$ cat src/rtl/sqrt_csr_slave.sv
`default_nettype none
// sqrt_csr_slave - bus-mapped iterative 32-bit integer square root with an operand FIFO.
// Revision: 1.0
module sqrt_csr_slave #(
  parameter logic [31:0] BASE_ADDR      = 32'h80001000,
  parameter int          FIFO_DEPTH_POW = 2
) (
  input  logic        clk_i,
  input  logic        rst_ni,
  input  logic        bus_req_i,
  input  logic        bus_we_i,
  input  logic [31:0] bus_addr_bi,
  input  logic [3:0]  bus_be_bi,
  input  logic [31:0] bus_wdata_bi,
  output logic        bus_ack_o,
  output logic        bus_resp_o,
  output logic [31:0] bus_rdata_bo,
  output logic        busy_o,
  output logic        done_o
);

  localparam int DEPTH = 1 << FIFO_DEPTH_POW;
  localparam int CW    = FIFO_DEPTH_POW + 1;
  localparam logic [CW-1:0] FULL_CNT = CW'(DEPTH);

  localparam logic [0:0] ST_IDLE = 1'b0;
  localparam logic [0:0] ST_CALC = 1'b1;

  localparam logic [1:0] REG_OPERAND = 2'd0;
  localparam logic [1:0] REG_RESULT  = 2'd1;
  localparam logic [1:0] REG_REM     = 2'd2;
  localparam logic [1:0] REG_STATUS  = 2'd3;

  // bus decode
  logic       hit;
  logic [1:0] reg_sel;
  logic       wr_acc;
  logic       rd_acc;
  logic       soft_clr;
  logic       push;
  logic       pop;
  logic       rd_result;

  // operand fifo
  logic [31:0]               mem [DEPTH];
  logic [FIFO_DEPTH_POW-1:0] wr_ptr;
  logic [FIFO_DEPTH_POW-1:0] rd_ptr;
  logic [CW-1:0]             count;
  logic                      fifo_full;
  logic                      fifo_empty;
  logic [31:0]               fifo_out;

  // engine
  logic [0:0]  state;
  logic [31:0] rad;
  logic [17:0] rem;
  logic [15:0] root;
  logic [3:0]  iter;
  logic [17:0] rem_sh;
  logic [17:0] trial;
  logic [17:0] rem_nx;
  logic [15:0] root_nx;
  logic        ge;
  logic        commit;

  // architectural registers
  logic [15:0] result;
  logic [16:0] remainder;
  logic [31:0] last_op;
  logic        done;
  logic [31:0] status;
  logic [31:0] rdata_mux;
  logic        resp;
  logic [31:0] rdata;

  logic unused_ok;
  assign unused_ok = ^{bus_be_bi, bus_addr_bi[1:0], rem[17:16]};

  assign hit      = bus_req_i && (bus_addr_bi[31:4] == BASE_ADDR[31:4]);
  assign reg_sel  = bus_addr_bi[3:2];
  // A full FIFO stalls pushes even when a pop lands in the same cycle.
  assign bus_ack_o = rst_ni && hit && !(bus_we_i && (reg_sel == REG_OPERAND) && fifo_full);

  assign wr_acc    = bus_ack_o && bus_we_i;
  assign rd_acc    = bus_ack_o && !bus_we_i;
  assign soft_clr  = wr_acc && (reg_sel == REG_STATUS) && bus_wdata_bi[0];
  assign push      = wr_acc && (reg_sel == REG_OPERAND) && !soft_clr;
  assign rd_result = rd_acc && (reg_sel == REG_RESULT);

  assign fifo_full  = (count == FULL_CNT);
  assign fifo_empty = (count == '0);
  assign fifo_out   = mem[rd_ptr];
  assign pop        = (state == ST_IDLE) && !fifo_empty && !soft_clr;

  always_ff @(posedge clk_i or negedge rst_ni) begin
    if (!rst_ni) begin
      wr_ptr <= '0;
      rd_ptr <= '0;
      count  <= '0;
    end else if (soft_clr) begin
      wr_ptr <= '0;
      rd_ptr <= '0;
      count  <= '0;
    end else begin
      if (push) wr_ptr <= wr_ptr + 1'b1;
      if (pop)  rd_ptr <= rd_ptr + 1'b1;
      case ({push, pop})
        2'b10:   count <= count + 1'b1;
        2'b01:   count <= count - 1'b1;
        default: count <= count;
      endcase
    end
  end

  always_ff @(posedge clk_i) begin
    if (push) mem[wr_ptr] <= bus_wdata_bi;
  end

  // One result bit per cycle: bring down the next two radicand bits and try 4*root+1.
  always_comb begin
    rem_sh  = {rem[15:0], rad[31:30]};
    trial   = {root, 2'b01};
    ge      = (rem_sh >= trial);
    rem_nx  = ge ? (rem_sh - trial) : rem_sh;
    root_nx = {root[14:0], ge};
  end

  assign commit = (state == ST_CALC) && (iter == 4'd0) && !soft_clr;

  always_ff @(posedge clk_i or negedge rst_ni) begin
    if (!rst_ni) begin
      state     <= ST_IDLE;
      rad       <= '0;
      rem       <= '0;
      root      <= '0;
      iter      <= '0;
      result    <= '0;
      remainder <= '0;
      last_op   <= '0;
    end else if (soft_clr) begin
      state <= ST_IDLE;
    end else begin
      case (state)
        ST_IDLE: begin
          if (pop) begin
            rad     <= fifo_out;
            rem     <= '0;
            root    <= '0;
            iter    <= 4'd15;
            last_op <= fifo_out;
            state   <= ST_CALC;
          end
        end
        ST_CALC: begin
          rad  <= {rad[29:0], 2'b00};
          rem  <= rem_nx;
          root <= root_nx;
          iter <= iter - 4'd1;
          if (iter == 4'd0) begin
            result    <= root_nx;
            remainder <= rem_nx[16:0];
            state     <= ST_IDLE;
          end
        end
        default: state <= ST_IDLE;
      endcase
    end
  end

  // A new result beats a concurrent RESULT read, so done stays set.
  always_ff @(posedge clk_i or negedge rst_ni) begin
    if (!rst_ni) begin
      done <= 1'b0;
    end else if (commit) begin
      done <= 1'b1;
    end else if (soft_clr || rd_result) begin
      done <= 1'b0;
    end
  end

  assign busy_o = (state == ST_CALC);
  assign done_o = done;
  assign status = {20'b0, 8'(count), fifo_empty, fifo_full, done, busy_o};

  always_comb begin
    rdata_mux = '0;
    case (reg_sel)
      REG_OPERAND: rdata_mux = last_op;
      REG_RESULT:  rdata_mux = {16'b0, result};
      REG_REM:     rdata_mux = {15'b0, remainder};
      REG_STATUS:  rdata_mux = status;
      default:     rdata_mux = '0;
    endcase
  end

  always_ff @(posedge clk_i or negedge rst_ni) begin
    if (!rst_ni) begin
      resp  <= 1'b0;
      rdata <= '0;
    end else begin
      resp  <= rd_acc;
      rdata <= rd_acc ? rdata_mux : 32'd0;
    end
  end

  assign bus_resp_o   = resp;
  assign bus_rdata_bo = rdata;

endmodule
`default_nettype wire

$ cat config.mk
export PLATFORM = ihp-sg13g2
export DESIGN_NAME = sqrt_csr_slave
export DESIGN_NICKNAME = d
export VERILOG_FILES = /design/src/rtl/sqrt_csr_slave.sv
export SDC_FILE = /design/constraint.sdc
export NUM_CORES = 1
export LEC_CHECK = 0
export BUFFER_PORTS_ARGS = -buffer_cell sg13g2_buf_2
export CORE_MARGIN = 24
export CORE_UTILIZATION = 40
export DETAILED_ROUTE_END_ITERATION = 8
export GPL_TIMING_DRIVEN = 0
export SYNTH_ARGS = -nofsm -noshare
export SYNTH_HDL_FRONTEND = slang
export SYNTH_SLANG_ARGS = --single-unit
$ cat constraint.sdc
create_clock -name clk_i -period 3.16 [get_ports clk_i]
set_input_delay 0.316 -clock clk_i [delete_from_list [all_inputs] [get_ports clk_i]]
set_output_delay 0.316 -clock clk_i [all_outputs]
set_load 0.01 [all_outputs]
Word-level counts from Yosys, hierarchy flattened
Memories as Yosys holds them, arrays and structs flattened.
Cells that the tools add are included.
{ "op_classes": {"add_sub_neg": 6, "order_cmp": 1, "eq_ne": 8, "muxes": 25, "n_bitwise": 2, "reduce_logical": 31} }
{ "op_table": {"columns": ["cell", "count"], "rows": [
  ["$pmux 32 s4", 1],
  ["$mux 32", 2],
  ["$pmux 16 s2", 2],
  ["$pmux 32 s2", 1],
  ["$mux 16", 2],
  ["$eq 28x28->1 const B", 1],
  ["$ge 18x18->1", 1],
  ["$mux 17", 1],
  ["$sub 17x17->17", 1],
  ["$logic_and 1x1->1", 16],
  ["$mux 2", 4],
  ["$pmux 4 s2", 1],
  ["$mux 1", 7],
  ["$eq 2x2->1 const B", 3],
  ["$pmux 3 s2", 1],
  ["$reduce_and 3->1", 2],
  ["$reduce_bool 2->1", 3],
  ["$add 2x1->2 const B", 2],
  ["$eq 2x1->1 const B", 2],
  ["$logic_not 1->1", 4],
  ["$logic_not 4->1", 1],
  ["$mux 4", 1],
  ["$sub 4x1->4 const B", 1],
  ["$add 3x1->3 const B", 1],
  ["other kinds (11)", 12]
]} }
{ "word_totals": {"register_bits": 175, "mem_bits_rw": 128, "input_bits": 72, "out_inout_bits": 36, "word_cells": 88, "memories": 1} }
{ "memory_table": {"columns": ["memory", "words", "word_bits", "rd", "rd_ports_with_merged_regs", "write_ports", "line", "text"], "rows": [
  ["mem", 4, 32, 1, 0, 1, "45", "logic [31:0] mem [DEPTH];"]
]} }

Longest topological paths before layout
Gate-level depths: netlist (run 1).
{ "logic_depth": {"word_depth": 13, "depth_mapped": 13, "ltp_nobuf": 9} }

Worst setup path after synthesis (run 1)
Ideal clock, no wire load.
{ "synth_timing": {"path_kind": "input -> register", "start": "input bus_addr_bi[28]", "end": "register result[14]", "setup_time_ns": 0.122, "t_arrival_ns": 1.636, "required_ns": 3.038, "path_slack_ns": 1.402, "cell_stages": 11, "n_path_buf": 4, "cell_sequence": "nor4_1 > nand4_1 > nor4_2 > and2_1 > buf_2 > nor2_1 > buf_4 > nand2_1 > buf_4 > buf_2 > mux2_1"} }
{ "synth_via": {"elab_chain_len": 9} }
{ "synth_rtl": {"columns": ["item", "line", "text"], "rows": [
  ["start, declared", "12", "input logic [31:0] bus_addr_bi,"],
  ["$eq 28x28->1", "79", "assign hit = bus_req_i && (bus_addr_bi[31:4] == BASE_ADDR[31:4]);"],
  ["$logic_and 1x1->1", "79", null],
  ["$logic_and 1x1->1 (2 in series)", "82", "assign bus_ack_o = rst_ni && hit && !(bus_we_i && (reg_sel == REG_OPERAND) && fifo_full);"],
  ["named net bus_ack_o", "15", "output logic bus_ack_o,"],
  ["$logic_and 1x1->1", "84", "assign wr_acc = bus_ack_o && bus_we_i;"],
  ["$logic_and 1x1->1 (2 in series)", "86", "assign soft_clr = wr_acc && (reg_sel == REG_STATUS) && bus_wdata_bi[0];"],
  ["$not 1->1 (no line)", null, null],
  ["$reduce_and 3->1 (no line)", null, null],
  ["end signal, assigned", "160", "result <= root_nx;"],
  ["end, declared", "67", "logic [15:0] result;"]
]} }
The timed path passes the listed nets, and every way through them passes these cells.
A chain may end at the register's enable or synchronous reset.

Worst setup path in the final report (run 1)
{ "layout_timing": {"start": "input rst_ni", "end": "register result[6]"} }
{ "layout_via": {"elab_chain_len": 7} }
{ "layout_rtl": {"columns": ["item", "line", "text"], "rows": [
  ["start, declared", "9", "input logic rst_ni,"],
  ["$logic_and 1x1->1 (2 in series)", "82", null],
  ["$logic_and 1x1->1", "84", null],
  ["$logic_and 1x1->1 (2 in series)", "86", null],
  ["$not 1->1 (no line)", null, null],
  ["$reduce_and 3->1 (no line)", null, null]
]} }
Every way passes these cells.

==> results of run 1 <==
[cell families after synthesis]
family                    Yosys count
muxes                             216
xor gates and xnor gates           28
and+or+nand+nor                   307
other                               1
DFF                               303
AOI/OAI and AO/OA                 179
buffers and inverters             137
[power by group through the flow]
stage,clock network [W],registers (W),logic (W)
6_report,0.00315,0.00519,0.000132
2_1_floorplan,0,0.00524,0.0000450
4_1_cts,0.00317,0.00519,0.000130
3_3_place_gp,0,0.00525,0.000115
5_1_grt,0.00331,0.00519,0.000146
3_5_place_dp,0,0.00523,0.000129
[state kept, by name (all words and copies together), names as in the netlist]
name and flops:
bus_rdata_bo 32, mem 128, rd_ptr 2, bus_resp_o 1, rem 16, busy_o 1, result 16, count 3
rad 32, remainder 17, last_op 32, root 16, wr_ptr 2, iter 4, done_o 1
[layer usage]
metal / global-route usage [%] / vias to the layer above / part of all wire (%)
Metal5: 0 / - / 0.0080
Metal1: - / 4978 / -
Metal2: 17.7 / 4556 / 54
Metal3: 11.6 / 143 / 44
Metal4: 0.0947 / 2 / 1.6
[final timing paths]
path | startpoint | end | slack [ns] | depth (start not counted)
worst max-delay path | rst_ni | result[6] | 0.21 | 18
worst min-delay path | bus_wdata_bi[29] | mem[3][29] | 0.22 | 2
worst max register to register | count[0] | result[6] | 0.41 | 17
worst min register to register | last_op[28] | bus_rdata_bo[28] | 0.27 | 1
max in group asynchronous | rst_ni | last_op[7] | 1.95 | 5
min in group asynchronous | rst_ni | root[5] | 0.42 | 2
[through the flow]
stage	cell area, um2	setup WS, ns	cells	hold slack, ns
finish	30200	0.213	1540	0.222
global placement	27500	-0.933	1398	0.264
global route	30200	0.0631	1540	0.189
CTS	30200	0.137	1540	0.189
floorplan	26600	1.40	1298	0.255
detailed placement	28200	-0.195	1490	0.263
[layout by cell type (no fill, tap or decap), drive strengths merged, types with 8 or more instances in the layout]
master and n:
a21oi 43, a22oi 34, and2 52, buf 336, dfrbpq 303, inv 43, mux2 177, mux4 39
nand2 95, nand2b 22, nand3 14, nand4 11, nor2 50, nor2b 19, nor3 20, nor4 10
o21ai 91, tiehi 128, xnor2 20, xor2 8
[area by class of cell]
cell class	count	area [um2]	area share (%)
multi-input cells	730	9540	31.6
clock buffers	49	2030	6.71
inverters	42	230	0.763
flip-flops and latches	303	14800	49.1
tie cells	128	929	3.07
clock inverters	1	5.44	0.0180
plain buffers	95	1060	3.51
repair buffers	192	1580	5.22
[worst max-delay path, stage by stage]
cell and delay (ns):
buf_2 0.11, buf_1 0.19, buf_2 0.20, nand4_1 0.19, nor4_2 0.23, and2_1 0.13
buf_2 0.11, nor2_1 0.05, buf_4 0.09, buf_1 0.17, nand2_1 0.08, buf_4 0.10
buf_1 0.18, buf_8 0.13, buf_1 0.29, buf_4 0.20, buf_1 0.22, o21ai_1 0.11
[what timing repair did]
item | CTS | global route
hold buffers | 0 | 0
resized for setup | 0 | 1
setup endpoints to repair | 0 | 12
[synthesized netlist by cell type, drive strengths merged (22+ instances only)]
cell type / number / share of area, %
a22oi: 34 / 1.4
nand2: 95 / 2.7
and2: 52 / 1.8
buf: 95 / 4.1
nand2b: 22 / 0.78
mux2: 177 / 13
dfrbpq: 303 / 58
mux4: 39 / 5.8
inv: 42 / 0.90
a21oi: 43 / 1.5
nor2: 50 / 1.4
o21ai: 91 / 3.2
==> flow_summary_export.csv, run 1 <==
group,metric,value,unit
run_status,status,"finished clean",
floorplan,die_w,301,um
global_route,overflow,0,
detailed_routing,viasPerCell,6.29,
critical_path,cp-start-kind,"input port",
sta,rsz0062_at_grt,"no",
logic_synthesis,seq_area_frac_synth,57.8,%
final_layout,diodes,0,
placed_design,gp_congestion,0.459,
power,power_frac_clock,37.2,%
final_layout,drive_gt1_share,14.2,%
critical_path,endpoint_kind,"flip-flop",
floorplan,core_area,63100,um2
power,power_frac_comb,1.6,%
sta,tightest_slew,0.450,ns
detailed_routing,wl_metal4,822,um
sta,clock.fmax,339,MHz
floorplan,dieHeight,301,um
clock_network,cts_setup_buffers,0,
global_route,grt_pass1_vias,10345,
power,peakVddDrop,6.42,mV
logic_synthesis,synthMuxAreaShare,18.3,%
clock_network,cts_num_sinks,303,
final_layout,area_growth,17.6,%
final_layout,nNetsFinal,1611,
detailed_routing,drtIter0Drc,377,
detailed_routing,wl_per_cell,32.6,um
clock_network,cts_tree,"built",
final_layout,post-route-util,47.9,%
power,p_per_area,280,nW/um2
sta,slew_violations,0,
floorplan,die-area,90800,um2
floorplan,tap_cells,0,
logic_synthesis,synth_comb_area_leader,"multiplexers",
logic_synthesis,syn_area,25700,um2
global_route,grt_max_degree,9,
power,p_total,0.00847,W
floorplan,start_util,40.7,%
detailed_routing,drtPass1Iterations,4,
sta,slew_headroom,82.1,%
power,swShare,14.1,%
logic_synthesis,yosys.area_share.simple,10.5,%
critical_path,crit_arrival,3.12,ns
power,p_int,0.00728,W
detailed_routing,wl_metal3,22100,um
power,p_leak,2240,nW
sta,final_hold_viol_count,0,
global_route,antenna_found_initial,0,
detailed_routing,ant_nets,0,
clock_network,cts_root_buffer,"buf_8",
detailed_routing,wl_metal2,27300,um
clock_network,insertion_delay,0.31,ns
sta,clock_skew,0.00750,ns
job,drv_cap,0,
floorplan,io_pins,108,
floorplan,row_count,66,
sta,period_minus_slack,2.95,ns
logic_synthesis,syn_inst,1171,
sta,finalSetupViolCount,0,
logic_synthesis,ys_ff_latch,303,
logic_synthesis,yosys_warnings,1,
sta,fanout_violations,0,
global_route,grt_pass1_wl,75800,um
sta,post-route-period-util,93.3,%
final_layout,fill_cells,3520,
clock_network,path_clk_slew,0.03,ns
clock_network,cts_max_level,3,
placed_design,port_buffers,100,
clock_network,clock_path_buffers,3,
placed_design,dp.final_hpwl,38900,um
logic_synthesis,avgSynthCellArea,21.9,um2
worst_hold_path,hold_path_class,"input port to flip-flop",
critical_path,crit_path_max_fanout,8,
logic_synthesis,synth_ff_type,"dfrbpq_1",
global_route,globalRouteTotalUtil,7.20,%
logic_synthesis,synth_xor_area_share,1.58,%
detailed_routing,drc,0,
power,p_switching,0.00119,W
clock_network,cts_buffers,47,
sta,fin_setup_tns,0,ns
power,seq_power_share,61.3,%
logic_synthesis,ys_types,36,
critical_path,cp_data_required_time,3.33,ns
detailed_routing,routed_wl,50200,um
logic_synthesis,synth_compound_area_share,6.75,%
detailed_routing,vias,9679,
critical_path,critPathKind,"input port to flip-flop",
Note: power is estimated with default switching activity, not from simulation.
==> inputs of run 2 (changes only) <==
==> constraint.sdc (replaced) <==
create_clock -name clk_i -period 3.16 [get_ports clk_i]
set_input_delay 0.474 -clock clk_i [delete_from_list [all_inputs] [get_ports clk_i]]
set_output_delay 0.474 -clock clk_i [all_outputs]
set_load 0.01 [all_outputs]
==> flow_summary_export.csv, run 2 (same netlist as run 1, synthesis figures left out) <==
group,metric,value,unit
run_status,status,"finished clean",
final_layout,nNetsFinal,1611,
floorplan,start_util,40.7,%
sta,fanout_violations,0,
global_route,globalRouteTotalUtil,7.20,%
sta,hold-worst-slack,0.269,ns
detailed_routing,drc,0,
final_layout,diodes,0,
detailed_routing,viasPerCell,6.28,
critical_path,endpoint_kind,"flip-flop",
floorplan,core_area,63100,um2
sta,period_minus_slack,2.95,ns
power,p_per_area,280,nW/um2
critical_path,reg2regPathDepth,17,
critical_path,cp-start-kind,"input port",
placed_design,dp.final_hpwl,38900,um
placed_design,gp_congestion,0.459,
power,p_leak,2240,nW
clock_network,cts_max_level,3,
clock_network,insertion_delay,0.31,ns
worst_hold_path,hold_path_class,"flip-flop to flip-flop",
detailed_routing,drtIter0Drc,376,
clock_network,cts_num_sinks,303,
detailed_routing,routed_wl,50200,um
critical_path,critPathKind,"input port to flip-flop",
final_layout,mostFrequentLayoutCells,"303 x dfrbpq_1, 177 x mux2_1, 132 x buf_2",
global_route,grt_pass1_vias,10345,
critical_path,rrSetupSlack,0.58,ns
final_layout,instances_no_fill,1540,
critical_path,crit_slowest_cell,"nor4_2",
detailed_routing,drtPass1Iterations,4,
floorplan,dieHeight,301,um
critical_path,path_cells,"buf_2 > buf_1 > buf_2 > nand4_1 > nor4_2 > and2_1 > buf_2 > nor2_1 > buf_4 > buf_1 > nand2_1 > buf_4 > buf_1 > buf_8 > buf_2 > buf_4 > buf_1 > o21ai_1",
power,p_total,0.00847,W
global_route,antenna_found_initial,0,
global_route,grt_max_degree,9,
global_route,overflow,0,
global_route,grt_pass1_wl,75800,um
critical_path,crit_arrival,3.12,ns
critical_path,crit_path_max_fanout,8,
sta,final_hold_viol_count,0,
detailed_routing,ant_nets,0,
clock_network,cts_buffers,47,
detailed_routing,wl_per_cell,32.6,um
detailed_routing,vias,9665,
floorplan,die-area,90800,um2
sta,clock_skew,0.00750,ns
clock_network,cts_tree,"built",
clock_network,cts_root_buffer,"buf_8",
sta,tightest_slew,0.450,ns
sta,finalSetupViolCount,0,
final_layout,layout_commonest_cell,"dfrbpq_1",
clock_network,cts_setup_buffers,0,
floorplan,die_w,301,um
floorplan,io_pins,108,
clock_network,clock_path_buffers,3,
sta,rsz0062_at_grt,"no",
detailed_routing,wl_metal4,841,um
floorplan,row_count,66,
placed_design,placedCellCount,1490,
critical_path,crit_path_max_incr_delay,0.23,ns
detailed_routing,wl_metal2,27300,um
sta,post-route-period-util,93.2,%
final_layout,drive_gt1_share,14.3,%
sta,slew_violations,0,
worst_hold_path,hold_path_depth,1,
placed_design,port_buffers,100,
power,peakVddDrop,6.42,mV
sta,slew_headroom,82.1,%
floorplan,tap_cells,0,
detailed_routing,wl_metal3,22100,um
clock_network,hold_buffers,0,
critical_path,cp_data_required_time,3.33,ns
final_layout,largest_reg_flops,128,
final_layout,regMostFlops,"mem",
job,drv_cap,0,
clock_network,path_clk_slew,0.03,ns
final_layout,area_growth,17.6,%
sta,fin_setup_tns,0,ns
sta,clock.fmax,340,MHz
## run 2: metrics by stage
| step | area [um2] | utilization, % | setup slack (ns) |
|---|---|---|---|
| floorplan | 26600 | - | 1.24 |
| global placement | 27500 | 43.6 | -1.09 |
| detailed placement | 28200 | 44.6 | -0.353 |
| CTS | 30200 | 47.9 | 0.128 |
| global route | 30200 | 47.9 | 0.0624 |
| finish | 30200 | 47.9 | 0.215 |
## run 2: layout make-up
class | instances | area (um2)
Sequential cell | 303 | 14800
Inverter | 42 | 230
Fill cell | 3520 | 32900
Multi-Input combinational cell | 730 | 9540
Clock buffer | 49 | 2030
Buffer | 95 | 1060
Tie cell | 128 | 929
Clock inverter | 1 | 5.44
Timing Repair Buffer | 192 | 1580
## run 2: path summary, 6_finish.rpt
| kind | startpoint | end |
|---|---|---|
| min in group asynchronous | rst_ni | root[5] |
| max in group asynchronous | rst_ni | last_op[7] |
| min | last_op[28] | bus_rdata_bo[28] |
| max reg2reg | count[0] | result[6] |
| max | rst_ni | result[6] |
| min reg2reg | last_op[28] | bus_rdata_bo[28] |
## run 2: report_power, final
group,switching [W],internal (W)
clock network,0.00110,0.00204
logic,0.0000860,0.0000458
registers,0.00000146,0.00519
## run 2: critical path: cells and delay by family
kind                   cells  cell delay (ns)
buffers and inverters     12             1.83
and+or+nand+nor            5             0.68
AOI/OAI and AO/OA          1             0.11
## run 2: per-layer routing
layer / GRT usage (%) / share of wire (%) / vias up
Metal1: - / - / 4977
Metal2: 17.7 / 54 / 4547
Metal3: 11.6 / 44 / 139
Metal4: 0.0947 / 1.7 / 2
Metal5: 0 / 0.0080 / -
## run 2: repair_timing
action | 4_1_cts | 5_1_grt
gates resized for setup | 1 | 1
endpoints found under the setup margin | 6 | 13
gates cloned | 0 | 0
endpoints found under the hold margin | 0 | 0
==> inputs of run 3 (changes only) <==
- CORE_ASPECT_RATIO: default -> 1.75
==> flow_summary_export.csv, run 3 (same netlist as run 1, synthesis figures left out) <==
group,metric,value,unit
run_status,status,"finished clean",
critical_path,crit_arrival,3.11,ns
power,power_frac_clock,38.8,%
global_route,grt_max_degree,9,
detailed_routing,drc,0,
critical_path,critPathKind,"input port to flip-flop",
sta,tightest_slew,0.446,ns
critical_path,crit_path_max_fanout,8,
sta,final_hold_viol_count,0,
clock_network,cts_num_sinks,303,
detailed_routing,viasPerCell,6.46,
final_layout,area_growth,18.5,%
sta,fanout_violations,0,
global_route,globalRouteTotalUtil,7.46,%
clock_network,cts_max_level,3,
sta,slew_violations,0,
detailed_routing,vias,9960,
placed_design,dp.final_hpwl,41200,um
global_route,grt_pass1_wl,77600,um
clock_network,clock_path_buffers,3,
placed_design,gp_congestion,0.484,
job,drv_cap,0,
final_layout,mostFrequentLayoutCells,"303 x dfrbpq_1, 177 x mux2_1, 135 x buf_2",
detailed_routing,routed_wl,52400,um
final_layout,largest_reg_flops,128,
floorplan,core_area,63700,um2
final_layout,layout_commonest_cell,"dfrbpq_1",
power,peakVddDrop,6.19,mV
floorplan,start_util,40.3,%
power,seq_power_share,59.6,%
power,p_per_area,286,nW/um2
global_route,antenna_found_initial,0,
sta,post-route-period-util,94.0,%
power,p_switching,0.00121,W
floorplan,die_w,240,um
clock_network,hold_buffers,0,
power,swShare,13.9,%
detailed_routing,drtIter0Drc,601,
placed_design,dpl_worst_slack,-0.760,ns
clock_network,cts_buffers,47,
final_layout,fill_cells,3556,
placed_design,port_buffers,100,
sta,rsz0062_at_grt,"no",
power,p_int,0.00749,W
detailed_routing,drtPass1Iterations,4,
critical_path,endpoint_kind,"flip-flop",
sta,finalSetupViolCount,0,
critical_path,cp_data_required_time,3.30,ns
sta,fin_setup_tns,0,ns
critical_path,cp-start-kind,"input port",
clock_network,path_clk_slew,0.02,ns
final_layout,diodes,0,
detailed_routing,wl_per_cell,34.0,um
final_layout,regMostFlops,"mem",
final_layout,drive_gt1_share,14.5,%
sta,setup_slack,0.190,ns
floorplan,tap_cells,0,
floorplan,io_pins,108,
sta,clock.fmax,337,MHz
sta,clock_skew,0.00810,ns
floorplan,row_count,88,
power,power_frac_comb,1.5,%
sta,period_minus_slack,2.97,ns
floorplan,dieHeight,383,um
sta,slew_headroom,82.2,%
clock_network,cts_tree,"built",
global_route,overflow,0,
detailed_routing,ant_nets,0,
power,p_leak,2270,nW
global_route,grt_pass1_vias,10242,
floorplan,die-area,91800,um2
clock_network,cts_root_buffer,"buf_16",
clock_network,insertion_delay,0.27,ns
final_layout,nNetsFinal,1613,
worst_hold_path,hold_path_class,"flip-flop to flip-flop",
-- run 3: cell count changes in the layout (fill, tap and decap cells not counted), sizes merged --
cell and delta:
buf +2
-- run 3: metrics by stage --
stage	util, %	total power (W)	instance area (um2)	hold slack [ns]	std cells
after global routing	47.8	0.00890	30400	0.279	1542
after global placement	43.2	0.00536	27500	0.265	1398
after CTS	47.8	0.00874	30400	0.271	1542
after detailed placement	44.2	0.00536	28200	0.266	1491
after floorplan	-	0.00528	26600	0.255	1298
final	47.8	0.00871	30400	0.269	1542
-- run 3: worst paths after layout --
kind                              from                to  slack, ns  cells after the start
min in group asynchronous       rst_ni  bus_rdata_bo[30]       0.62                      2
max reg2reg                   count[0]        result[11]       0.51                     18
min reg2reg                last_op[30]  bus_rdata_bo[30]       0.27                      1
max                             rst_ni            done_o       0.19                     19
max in group asynchronous       rst_ni         rd_ptr[1]       1.68                      5
min                        last_op[30]  bus_rdata_bo[30]       0.27                      1
-- run 3: layout make-up --
| type | instances | area [um2] | area share [%] |
|---|---|---|---|
| flip-flops and latches | 303 | 14800 | 48.8 |
| multi-input cells | 730 | 9540 | 31.3 |
| clock buffers | 49 | 2220 | 7.30 |
| repair buffers | 194 | 1600 | 5.25 |
| plain buffers | 95 | 1060 | 3.49 |
| tie cells | 128 | 929 | 3.05 |
| inverters | 42 | 230 | 0.757 |
| clock inverters | 1 | 5.44 | 0.0179 |
-- run 3: layer usage --
layer   track usage, %  part of all wire, %  wire, um  up-vias
Metal1               -                    -         -     4992
Metal2            20.9                   58     30400     4702
Metal3            9.86                   38     19700      266
Metal4           0.309                  4.4      2320        0
Metal5               0                    0         0        -
-- run 3: worst max-delay path, stage by stage --
cell and delay, ns:
buf_2 0.14, buf_1 0.15, buf_2 0.17, nand4_1 0.20
nor4_2 0.16, buf_2 0.12, and2_1 0.09, buf_2 0.11
nor2_1 0.05, buf_4 0.08, buf_1 0.19, nand2_1 0.09
buf_4 0.10, buf_1 0.19, buf_8 0.14, buf_2 0.19
buf_4 0.18, buf_2 0.18, o21ai_1 0.09
-- run 3: repair_timing --
action                                  4_1_cts  5_1_grt
gates resized for setup                       3        1
endpoints found under the setup margin       26        8
cloned                                        0        0
setup buffers                                 2        0
pin swaps                                     1        0
-- run 3: power groups by stage --
stage	Sequential, W	Combinational [W]	Clock (W)
after global routing	0.00519	0.000147	0.00356
after global placement	0.00525	0.000114	0
final	0.00519	0.000133	0.00338
after CTS	0.00519	0.000130	0.00342
after floorplan	0.00524	0.0000450	0
after detailed placement	0.00523	0.000130	0
